===== src/rtl/i2c_slave_regfile.sv =====
// I2C slave exposing a bank of NREGS 8-bit registers; pointer-based writes and
// auto-incrementing sequential reads. SCL/SDA are synchronised and glitch filtered on clk.
//
// state  | meaning
// IDLE   | bus free, waiting for START
// ADDR   | shifting in address + R/W
// ACK_A  | acknowledging our address
// PTR    | shifting in register pointer
// ACK_P  | acknowledging pointer byte
// WDATA  | shifting in write data
// ACK_W  | committing write data, acknowledging
// RDATA  | shifting out reg[ptr]
// RACK   | sampling master ACK/NACK after read byte
// WAIT_P | not addressed / read finished; ignore bus until START or STOP
module i2c_slave_regfile #(
   parameter logic [6:0] I2C_ADR = 7'h39,
   parameter int         NREGS   = 4,
   parameter int         AW      = 2,
   parameter int         FILTER  = 3,
   parameter logic [7:0] RST_VAL = 8'hFF
) (
   input  logic                 clk,
   input  logic                 reset,
   input  logic                 scl_in,
   input  logic                 sda_in,
   output logic                 sda_oe,
   output logic [8*NREGS-1:0]   regs_out,
   output logic                 wr_stb,
   output logic [AW-1:0]        wr_idx,
   output logic                 busy
);

   localparam int FW = (FILTER < 2) ? 1 : $clog2(FILTER);

   typedef enum logic [3:0] {
      IDLE, ADDR, ACK_A, PTR, ACK_P, WDATA, ACK_W, RDATA, RACK, WAIT_P
   } state_t;

   state_t        state, state_nx;
   logic [1:0]    s1, s2, flt, prev;
   logic [FW-1:0] fcnt [2];
   logic          scl_f, sda_f, scl_p, sda_p;
   logic          scl_rise, scl_fall, start_c, stop_c;
   logic [3:0]    cnt;
   logic [7:0]    shift;
   logic [7:0]    byte_full;
   logic          addr_match;
   logic [AW-1:0] ptr, ptr_inc;
   logic [7:0]    regs [NREGS];

   // bit 1 = SCL, bit 0 = SDA; filtered level flips after FILTER equal differing samples
   always_ff @(posedge clk) begin
      if (reset) begin
         s1   <= 2'b11;
         s2   <= 2'b11;
         flt  <= 2'b11;
         prev <= 2'b11;
         for (int i = 0; i < 2; i++) fcnt[i] <= '0;
      end else begin
         s1   <= {scl_in, sda_in};
         s2   <= s1;
         prev <= flt;
         for (int i = 0; i < 2; i++) begin
            if (s2[i] == flt[i]) begin
               fcnt[i] <= '0;
            end else if (fcnt[i] == FW'(FILTER - 1)) begin
               flt[i]  <= s2[i];
               fcnt[i] <= '0;
            end else begin
               fcnt[i] <= fcnt[i] + 1'b1;
            end
         end
      end
   end

   assign scl_f    = flt[1];
   assign sda_f    = flt[0];
   assign scl_p    = prev[1];
   assign sda_p    = prev[0];
   assign scl_rise = scl_f & ~scl_p;
   assign scl_fall = ~scl_f & scl_p;
   assign start_c  = scl_f & scl_p & sda_p & ~sda_f;
   assign stop_c   = scl_f & scl_p & ~sda_p & sda_f;

   assign byte_full  = {shift[6:0], sda_f};
   assign addr_match = (byte_full[7:1] == I2C_ADR) && (byte_full[7:1] != 7'd0);
   assign ptr_inc    = ptr + AW'(1);

   always_ff @(posedge clk) begin
      if (reset) state <= IDLE;
      else       state <= state_nx;
   end

   // ACK slots: cnt==8 marks the fall before the 9th clock, cnt==0 the fall after it
   always_comb begin
      state_nx = state;
      if (start_c) begin
         state_nx = ADDR;
      end else if (stop_c) begin
         state_nx = IDLE;
      end else begin
         case (state)
            ADDR:   if (scl_rise && cnt == 4'd7) state_nx = addr_match ? ACK_A : WAIT_P;
            ACK_A:  if (scl_fall && cnt == 4'd0) state_nx = shift[0] ? RDATA : PTR;
            PTR:    if (scl_rise && cnt == 4'd7) state_nx = ACK_P;
            ACK_P:  if (scl_fall && cnt == 4'd0) state_nx = WDATA;
            WDATA:  if (scl_rise && cnt == 4'd7) state_nx = ACK_W;
            ACK_W:  if (scl_fall && cnt == 4'd0) state_nx = WDATA;
            RDATA:  if (scl_rise && cnt == 4'd7) state_nx = RACK;
            RACK: begin
               if (scl_rise && sda_f)                state_nx = WAIT_P;
               else if (scl_fall && cnt == 4'd0)     state_nx = RDATA;
            end
            default: state_nx = state;
         endcase
      end
   end

   always_ff @(posedge clk) begin
      if (reset) begin
         cnt    <= '0;
         shift  <= '0;
         ptr    <= '0;
         sda_oe <= 1'b0;
         wr_stb <= 1'b0;
         wr_idx <= '0;
         busy   <= 1'b0;
         for (int i = 0; i < NREGS; i++) regs[i] <= RST_VAL;
      end else begin
         wr_stb <= 1'b0;
         if (start_c) begin
            cnt    <= '0;
            sda_oe <= 1'b0;
         end else if (stop_c) begin
            cnt    <= '0;
            sda_oe <= 1'b0;
            busy   <= 1'b0;
         end else begin
            case (state)
               ADDR, PTR, WDATA: begin
                  if (scl_rise) begin
                     shift <= byte_full;
                     cnt   <= cnt + 4'd1;
                     if (state == ADDR && cnt == 4'd7) busy <= addr_match;
                  end
               end
               ACK_A, ACK_P, ACK_W: begin
                  if (scl_rise) cnt <= '0;
                  if (scl_fall && cnt == 4'd8) begin
                     sda_oe <= 1'b1;
                     if (state == ACK_P) ptr <= shift[AW-1:0];
                     if (state == ACK_W) begin
                        regs[ptr] <= shift;
                        wr_stb    <= 1'b1;
                        wr_idx    <= ptr;
                        ptr       <= ptr_inc;
                     end
                  end
                  if (scl_fall && cnt == 4'd0) begin
                     if (state == ACK_A && shift[0]) begin
                        shift  <= regs[ptr];
                        sda_oe <= ~regs[ptr][7];
                     end else begin
                        sda_oe <= 1'b0;
                     end
                  end
               end
               RDATA: begin
                  if (scl_rise) cnt <= cnt + 4'd1;
                  if (scl_fall) begin
                     shift  <= {shift[6:0], 1'b0};
                     sda_oe <= ~shift[6];
                  end
               end
               RACK: begin
                  if (scl_fall && cnt == 4'd8) sda_oe <= 1'b0;
                  if (scl_rise) begin
                     cnt <= '0;
                     if (sda_f) ptr <= ptr_inc;
                  end
                  if (scl_fall && cnt == 4'd0) begin
                     ptr    <= ptr_inc;
                     shift  <= regs[ptr_inc];
                     sda_oe <= ~regs[ptr_inc][7];
                  end
               end
               default: sda_oe <= 1'b0;
            endcase
         end
      end
   end

   for (genvar g = 0; g < NREGS; g++) begin : g_out
      assign regs_out[8*g +: 8] = regs[g];
   end

endmodule


===== config.mk =====
export PLATFORM = asap7
export DESIGN_NAME = i2c_slave_regfile
export DESIGN_NICKNAME = d
export VERILOG_FILES = /design/src/rtl/i2c_slave_regfile.sv
export SDC_FILE = /design/constraint.sdc
export NUM_CORES = 1
export LEC_CHECK = 0
export ABC_CLOCK_PERIOD_IN_PS = 360
export CORE_MARGIN = 1
export CORE_UTILIZATION = 45
export CORNER = TC
export DETAILED_ROUTE_END_ITERATION = 10
export DONT_BUFFER_PORTS = 1
export HOLD_SLACK_MARGIN = 10.0
export PLACE_DENSITY = 0.68
export REMOVE_ABC_BUFFERS = 1
export SYNTH_ARGS = -nofsm -noshare
export SYNTH_HDL_FRONTEND = slang
export SYNTH_SLANG_ARGS = --single-unit

===== constraint.sdc =====
# times in ps, capacitances in fF
create_clock -name clk -period 360 [get_ports clk]
set_input_delay 36 -clock clk [delete_from_list [all_inputs] [get_ports clk]]
set_output_delay 36 -clock clk [all_outputs]
set_load 1 [all_outputs]

; Yosys cells after proc, flatten, opt, wreduce, memory -nomap -nowiden
; Memory sizes are Yosys's and may differ from the RTL's. A register that Yosys moved wholly into a read port is not among the register bits.
; Cells that the tools add are included.
[totals]
reg_bits = 31
mem_bits_rw = 36
in_bits = 4
output_inout_bits = 37
elab_cells = 203
n_memories = 2
[op_classes]
n_addsub = 4
eq_ne = 42
n_mux = 82
n_bitwise = 25
reduce_logical = 34
[memory_table]
columns = name, depth, word_bits, read_ports, rd_ports_with_merged_regs, write_ports, line_no
row1 = regs, 4, 8, 6, 1, 4, 49  ; logic [7:0] regs [NREGS];
row2 = fcnt, 2, 2, 2, 0, 2, 41  ; logic [FW-1:0] fcnt [2];
[ops]
columns = cell, n
row1 = 8-bit two-way mux, 6
row2 = 1-bit two-way mux, 44
row3 = 4-bit two-way mux, 11
row4 = 8-bit one-hot mux with 4 select lines, 1
row5 = 2-bit two-way mux, 15
row6 = 4-bit one-hot mux with 7 select lines, 1
row7 = 8-bit AND reduction, 3
row8 = 2-bit inequality test (second input constant), 11
row9 = 4-bit by 3-bit == test with 1-bit output (second input constant), 5
row10 = 4-bit inequality test (second input constant), 5
row11 = 3-bit inequality test (second input constant), 6
row12 = 7-bit nonzero test, 2
row13 = 1-bit NOT, 12
row14 = 2-bit nonzero test, 5
row15 = 9-bit nonzero test, 1
row16 = 3-bit OR reduction, 3
row17 = 4-bit by 2-bit == test with 1-bit output (second input constant), 2
row18 = 4-bit == test (second input constant), 2
row19 = 4-bit one-hot mux with 2 select lines, 1
row20 = 4-bit AND reduction, 2
row21 = 4-bit OR reduction, 2
row22 = 8-bit OR reduction, 1
row23 = 1-bit AND, 7
row24 = 7-bit by 6-bit == test with 1-bit output (second input constant), 1
row25 = 20 further kinds, 38

; Longest topological paths before layout
; Gate-level depths: netlist (run 1).
[logic_depth]
word_depth = 11
depth_mapped = 11

; Least setup slack after synthesis (run 1)
; OpenSTA, ideal clock, no wires.
[synth_timing]
path_type = register to register
start = reg state[2]
end = mem regs[0][7]
t_arrival_ps = 289.5
setup_slack_ps = 51.7
stages_incl_launch_ff = 12
n_path_buf = 3
path_cell_list = DFFHQNx1 > BUFx12f > INVx4 > AND4x1 > AND3x1 > BUFx6f > NAND2x2 > INVx3 > BUFx6f > AND3x4 > OR3x1 > OA21x2
[synth_rtl]
columns = item, line_no
row1 = from (decl), 39  ; state_t state, state_nx;
row2 = from (signal assigned), 91  ; else state <= state_nx;
row3 = to (decl), 49

; Worst setup path after layout (run 1)
[layout_timing]
start = reg state[0]
end = reg shift[3]
[layout_between]
elab_chain_cells = 4
word_cells_on_any_way = 19
classes_between = 13 x eq/ne / 1 x mux / 5 x reduce/logical
[layout_lines]
columns = item, line_no
row1 = 4-bit by 3-bit == test with 1-bit output (tied with other cells), 139  ; case (state)
row2 = 3-bit OR reduction / 1-bit logical AND (equally long branches), "139, 160"
row3 = 4-bit nonzero test (no source line) / 2-bit inequality test (equally long branches), -
row4 = 8-bit AND reduction (no source line), -
row5 = to (signal assigned), 142  ; shift <= byte_full;
row6 = to (signal assigned), 161  ; shift <= regs[ptr];
row7 = to (signal assigned), 171  ; shift <= {shift[6:0], 1'b0};
row8 = to (decl), 45  ; logic [7:0] shift;
; Several ways; a longest one is shown, not always the timed one.
; A chain may end at the register's enable or synchronous reset.

==> results.cfg, run 1 <==
[placement]
portBuffers = 0
place_inst = 555
gp_congestion = 0.5422
post-dp-hpwl_um = 926.5

[clocking]
path_clk_slew_ps = 24
cts_tree = built
cts_made_buffers = 9
clock_path_buffers = 2
clock-sinks = 69
cts_setup_buffers = 0
cts_hold_buffers = 7
cts.root.buffer_cell = BUFx4
h-tree-depth = 3
cts_resized = 0
insertion_delay_ps = 64

[global_routing]
grt_start_max_net_pins = 34
gr-total-overflow = 0
grt_pass1_vias = 3997
track_usage_pct = 9.065
grt_pass1_wl_mm = 2.030

[sta]
maxSlewViolCount = 0
worst_pin_slew_ps = 165.4
finalCritPeriodShare_pct = 92.51
skew_ps = 4.377
slew_headroom_pct = 48.33
finalHoldViolCount = 0
period_minus_slack_ps = 333.0
tns_ps = 0
fmax_ghz = 3.003
rsz0062_at_grt = false
setup_viol = 0

[yosys]
synth_warnings = 1
synth_seq_cells = 69
postSynthAreaPerCell_um2 = 0.1197
ys_seq_area_share_pct = 34.51
syn_area_um2 = 58.31
synth_cell_types = 36
synthCells = 487

[power]
vdd_ir_drop_max_mv = 3.176
leakage_uw = 0.06015
powerDensity_mw_per_mm2 = 13630

[die]
start_util_pct = 46.45
die_h_um = 13.38
coreArea_um2 = 125.5
die_area_um2 = 179.1
die_w_um = 13.38
fp-row-count = 41
num_io_pins = 41

[min_path]
hold_path_class = input pin to flop

[worst_setup_path]
arrival_ps = 391
cp_max_fo = 16
critical_path_required_ps = 418
cp-start-kind = flop
setup.worst_path.class = flop to flop
cp-end-kind = flop

[final_layout]
layout.nets = 495
area_growth_pct = 4.977
regArea_um2 = 20.12
final_common_cell = DFFHQNx1
layout_common_cells = DFFHQNx1 (69), INVx1 (62), NAND2x1 (58)
fillerInstances = 657
fin_cells = 578
multi_input_area_um2 = 32.00
drive_gt1_share_pct = 31.45
n_antenna_cell = 0

[drt]
vias = 4448
avgViaCountPerCell = 7.696
dr.pass1.iters = 4
drc = 0
drt_wl_total_mm = 1.311
drt_iter0_drc = 120
wl_per_cell_um = 2.268
ant_nets = 0

[run]
cap_violations = 0

[outcome]
outcome = finished clean
==> layout make-up <==
type / instances / share of cell area [%]
tap: 82 / 3.907
sequential: 69 / 32.87
clock buffer: 13 / 2.192
clock inverter: 3 / 0.3573
inverter: 67 / 5.026
timing repair buffer: 24 / 3.359
multi-input combinational: 320 / 52.29
==> sequential cells by signal, indices dropped and copies added, names as in the netlist, named ones only <==
signal	count
state	4
sda_oe	1
s2	2
cnt	4
s1	2
wr_idx	2
ptr	2
shift	8
wr_stb	1
prev	2
flt	2
regs	32
fcnt	4
busy	1
==> path summary, 6_finish.rpt <==
kind                            startpoint          to  depth (start not counted)  slack, ps
worst max register to register    state[0]    shift[3]                          6         27
worst max-delay path              state[0]    shift[3]                          6         27
worst min register to register       s1[1]       s2[1]                          1         46
worst min-delay path                 reset  regs[3][7]                          2         23
==> per-layer routing <==
| metal | up-vias | track usage [%] | wire length [µm] |
|---|---|---|---|
| M2 | 2431 | 21.12 | 515 |
| M7 | - | 0 | 0 |
| M1 | 1689 | - | - |
| M4 | 46 | 2.541 | 121 |
| M5 | 0 | 2.608 | 41 |
| M6 | 0 | 0 | 0 |
| M3 | 282 | 17.97 | 633 |
==> per-stage QoR <==
| stage | hold WS, ps | util (%) | worst slack, ps | instance area (µm²) | total power, µW |
|---|---|---|---|---|---|
| 6_report | 23.03 | 48.76 | 26.96 | 61.21 | 834.0 |
| 5_1_grt | 19.05 | 48.76 | 18.29 | 61.21 | 858.6 |
| 4_1_cts | 19.23 | 48.76 | 32.42 | 61.21 | 830.4 |
| 3_5_place_dp | 45.95 | 47.11 | 36.96 | 59.14 | 684.3 |
| 3_3_place_gp | 45.72 | 47.11 | 37.00 | 59.14 | 682.0 |
| 2_1_floorplan | 41.73 | - | 13.49 | 55.20 | 622.3 |
==> cell families after synthesis <==
kind of cell	after synthesis	synth area share, %
flops	69	34.51
simple gates	183	29.28
buf+inv	98	10.60
compound gates	133	24.51
xor+xnor	4	1.100
==> report_power, final <==
part | switching [µW] | internal [µW]
clock network | 83.2 | 66.0
registers | 31.2 | 268
logic | 201 | 185
total | 315 | 519
==> synthesized netlist by cell type (all sizes together) <==
cell / number / area [µm²]
BUF: 31 / 3.106
NOR3: 2 / 0.3208
AND5: 1 / 0.1166
AO21: 18 / 1.575
OAI21: 2 / 0.2333
AND2: 3 / 0.3208
AO221: 1 / 0.1458
OA21: 51 / 5.205
NOR2: 13 / 1.137
OR3: 43 / 3.762
NAND3: 2 / 0.3208
OA211: 41 / 4.782
OR5: 2 / 0.2333
NAND2: 59 / 5.220
AND3: 32 / 3.062
AND4: 7 / 0.7144
XOR2: 4 / 0.6415
AOI21: 14 / 1.633
OR4: 13 / 1.341
AO22: 1 / 0.1312
OR2: 6 / 0.5249
AO32: 5 / 0.5832
DFFHQN: 69 / 20.12
INV: 67 / 3.076
==> worst max-delay path: stages (launching register included) <==
cell and delay, ps:
DFFHQNx1 79, INVx2 29, AND2x2 34, OA211x2 39, OR4x2 75, OR4x1 47, AND3x1 18
Note: power is estimated with default switching activity, not from simulation.
==> run 2: changes to the inputs <==
--- a/config.mk
+++ b/config.mk
@@ -7,12 +7,12 @@
 export LEC_CHECK = 0
 export ABC_CLOCK_PERIOD_IN_PS = 360
 export CORE_MARGIN = 1
-export CORE_UTILIZATION = 45
+export CORE_UTILIZATION = 50
 export CORNER = TC
 export DETAILED_ROUTE_END_ITERATION = 10
 export DONT_BUFFER_PORTS = 1
 export HOLD_SLACK_MARGIN = 10.0
-export PLACE_DENSITY = 0.68
+export PLACE_DENSITY = 0.74
 export REMOVE_ABC_BUFFERS = 1
 export SYNTH_ARGS = -nofsm -noshare
 export SYNTH_HDL_FRONTEND = slang
==> results.cfg, run 2 (same netlist as run 1, synthesis figures left out) <==
[outcome]
outcome = finished clean

[worst_setup_path]
critical_path_required_ps = 419
worstSetupStartpoint = state[1]
cp_max_fo = 16
critPathCapture = shift[6]
cp-start-kind = flop
worstReg2RegEnd = shift[6]
r2r_start = state[1]
setup.worst_path.class = flop to flop
cp-end-kind = flop
arrival_ps = 400
r2r_setup_slack_ps = 19
worstRegToRegCells = 6

[die]
num_io_pins = 41
fp-row-count = 39
coreArea_um2 = 113.2
die_w_um = 12.80
start_util_pct = 51.53
die_area_um2 = 163.8
die_h_um = 12.80

[power]
leakage_uw = 0.05991
powerDensity_mw_per_mm2 = 13530
finalPower_uw = 825.3
vdd_ir_drop_max_mv = 4.576

[clocking]
insertion_delay_ps = 63
h-tree-depth = 3
cts_setup_buffers = 0
cts.root.buffer_cell = BUFx4
cts_made_buffers = 9
path_clk_slew_ps = 23
cts_tree = built
cts_resized = 0
cts_hold_buffers = 8
clock-sinks = 69
clock_path_buffers = 2

[global_routing]
global_route.usage.m4_pct = 2.526
track_usage_pct = 9.596
grt_busiest_layer = M2
grt_pass1_vias = 3998
grtUsagem3_pct = 19.63
grt_start_max_net_pins = 33
gr-total-overflow = 0
grt_pass1_wl_mm = 1.985
m2_usage_pct = 21.33

[drt]
dr.pass1.iters = 4
drt_iter0_drc = 115
vias = 4506
wl_per_cell_um = 2.251
drt_wl_total_mm = 1.292
ant_nets = 0
drc = 0
avgViaCountPerCell = 7.850

[final_layout]
area_growth_pct = 4.602
n_antenna_cell = 0
largest_reg_flops = 32
fillerInstances = 617
final_common_cell = DFFHQNx1
layout_common_cells = DFFHQNx1 (69), INVx1 (62), NAND2x1 (58)
top_regs = regs (32), shift (8)
drive_gt1_share_pct = 31.45
layout.nets = 496
regMostFlops = regs

[run]
cap_violations = 0

[sta]
finalHoldViolCount = 0
setup_viol = 0
maxSlewViolCount = 0
skew_ps = 4.081
tns_ps = 0
hold_ws_ps = 24.97
fmax_ghz = 2.932
rsz0062_at_grt = false
period_minus_slack_ps = 341.0
finalCritPeriodShare_pct = 94.73
slew_headroom_pct = 50.77
worst_pin_slew_ps = 157.5

[min_path]
hold_path_class = input pin to flop

[placement]
portBuffers = 0
gp_congestion = 0.6130
post-dp-hpwl_um = 901.5
-- run 2: cell count changes in the layout (fill, tap and decap cells not counted), sizes merged --
| cell | change |
|---|---|
| INV | -2 |
| BUF | +2 |
-- run 2: cell type report --
| cell class | count | area (µm²) | area share, % |
|---|---|---|---|
| sequential | 69 | 20.12 | 32.99 |
| tap | 78 | 2.274 | 3.729 |
| inverter | 67 | 3.076 | 5.044 |
| multi-input combinational | 320 | 32.00 | 52.47 |
| clock buffer | 14 | 1.371 | 2.247 |
| timing repair buffer | 25 | 2.070 | 3.395 |
| clock inverter | 1 | 0.07290 | 0.1195 |
-- run 2: worst max-delay path, cell delays in order (launching register included) --
cell      delay, ps
DFFHQNx1         81
INVx1            41
OR4x1            49
AND3x2           24
OR4x2            70
OR4x1            47
AND3x2           19
-- run 2: how the worst min path moves through the flow --
stage	from	to	slack, ps	depth (start not counted)
2_1_floorplan	reset	flt[0]	42	1
3_3_place_gp	s1[1]	s2[1]	46	1
3_5_place_dp	sda_in	s1[0]	46	1
4_1_cts	reset	regs[3][7]	21	2
5_1_grt	reset	regs[3][7]	21	2
6_report	reset	regs[3][7]	25	2
-- run 2: where the power goes --
part	leakage (µW)	switching (µW)	internal, µW
Sequential	0.0149	31.4	268
Clock	0.00163	78.8	64.2
Combinational	0.0434	200	183
-- run 2: layer usage --
layer	wire length (µm)	part of all wire, %
M6	0	0
M5	40	3.1
M2	455	35
M7	0	0
M3	623	48
M4	172	13
-- run 2: metrics by stage --
| step | cell area, µm² | setup slack, ps | utilization, % | cells |
|---|---|---|---|---|
| 5_1_grt | 60.99 | 14.19 | 53.90 | 574 |
| 2_1_floorplan | 55.20 | 13.49 | - | 456 |
| 4_1_cts | 60.99 | 26.74 | 53.90 | 574 |
| 3_5_place_dp | 58.96 | 30.60 | 52.11 | 551 |
| 6_report | 60.99 | 18.97 | 53.90 | 574 |
| 3_3_place_gp | 58.96 | 35.26 | 52.11 | 551 |
==> run 3: changes to the inputs <==
==> constraint.sdc (replaced) <==
# times in ps, capacitances in fF
create_clock -name clk -period 360 [get_ports clk]
set_input_delay 54 -clock clk [delete_from_list [all_inputs] [get_ports clk]]
set_output_delay 54 -clock clk [all_outputs]
set_load 1 [all_outputs]
==> results.cfg, run 3 (same netlist as run 1, synthesis figures left out) <==
[outcome]
outcome = finished clean

[clocking]
cts_resized = 0
insertion_delay_ps = 63
cts.root.buffer_cell = BUFx4
h-tree-depth = 3
clock_path_buffers = 2
cts_tree = built
cts_made_buffers = 9
path_clk_slew_ps = 23
clock-sinks = 69

[drt]
drt_wl_total_mm = 1.276
avgViaCountPerCell = 7.848
wl_per_cell_um = 2.235
dr.pass1.iters = 4
drt_iter0_drc = 123
drc = 0
vias = 4481
ant_nets = 0

[final_layout]
layout_common_cells = DFFHQNx1 (69), INVx1 (62), NAND2x1 (58)
drive_gt1_share_pct = 31.03
final_common_cell = DFFHQNx1
area_growth_pct = 4.227
n_antenna_cell = 0
top_regs = regs (32), shift (8)
fillerInstances = 615
post-route-util_pct = 53.70
largest_reg_flops = 32
regMostFlops = regs
layout.nets = 493

[power]
leakage_uw = 0.05971
vdd_ir_drop_max_mv = 4.552
powerDensity_mw_per_mm2 = 13540

[worst_setup_path]
cp-start-kind = flop
setup.worst_path.class = flop to flop
critical_path_required_ps = 419
arrival_ps = 400
cp-end-kind = flop
cp_max_fo = 16

[sta]
slew_headroom_pct = 50.55
skew_ps = 4.639
finalCritPeriodShare_pct = 94.79
fmax_ghz = 2.931
tns_ps = 0
setup_viol = 0
period_minus_slack_ps = 341.2
maxSlewViolCount = 0
worst_pin_slew_ps = 158.2
rsz0062_at_grt = false
finalHoldViolCount = 0
hold_ws_ps = 16.38

[die]
die_area_um2 = 163.8
start_util_pct = 51.53
num_io_pins = 41
fp-row-count = 39
die_h_um = 12.80
coreArea_um2 = 113.2
die_w_um = 12.80

[global_routing]
track_usage_pct = 9.489
grt_start_max_net_pins = 34
grt_pass1_vias = 3985
grt_pass1_wl_mm = 1.966
gr-total-overflow = 0

[placement]
portBuffers = 0
gp_congestion = 0.6130
post-dp-hpwl_um = 901.5

[min_path]
hold_path_class = input pin to flop

[run]
cap_violations = 0
==> run 3: path summary, 6_finish.rpt <==
check | startpoint | end | slack [ps] | cells after the start
worst min register to register | s1[1] | s2[1] | 46 | 1
worst max register to register | state[3] | shift[6] | 19 | 6
worst max-delay path | state[3] | shift[6] | 19 | 6
worst min-delay path | reset | cnt[2] | 16 | 2
==> run 3: routing by layer <==
metal | track usage (%) | vias up | wire (µm)
M6 | 0 | 0 | 0
M3 | 19.30 | 340 | 614
M5 | 3.261 | 0 | 39
M1 | - | 1684 | -
M7 | 0 | - | 0
M2 | 21.17 | 2416 | 469
M4 | 2.502 | 41 | 152
==> run 3: final cells by class <==
type	count	area, µm²	share of cell area [%]
clock buffer	14	1.371	2.255
clock inverter	1	0.07290	0.1200
inverter	67	3.076	5.062
multi-input combinational	320	32.00	52.66
sequential	69	20.12	33.11
tap	78	2.274	3.743
timing repair buffer	22	1.852	3.047
==> run 3: report_power, final <==
| group | switching, µW | internal [µW] | total (µW) | leakage (µW) |
|---|---|---|---|---|
| sequential | 31.6 | 268 | 299 | 0.0149 |
| combinational | 197 | 183 | 380 | 0.0432 |
| clock | 79.2 | 64.2 | 143 | 0.00163 |
==> run 3: timing repair <==
item                                   CTS  global route
setup buffers                            0             0
endpoints found under the hold margin    5             0
hold buffers                             5             0
==> run 3: per-stage QoR <==
stage	setup slack (ps)	instances	total power [µW]	area (µm²)
final	18.76	571	822.8	60.77
after CTS	26.74	571	818.9	60.77
after global routing	14.52	571	844.8	60.77
after detailed placement	30.60	551	681.8	58.96
after global placement	35.26	551	678.3	58.96
after floorplan	13.49	456	622.3	55.20
==> run 3: critical path, cell delays in order (launching register included) <==
cell,delay [ps]
DFFHQNx1,90
INVx1,35
AND3x1,35
OA21x2,30
OR4x2,75
OR4x1,47
AND3x2,19
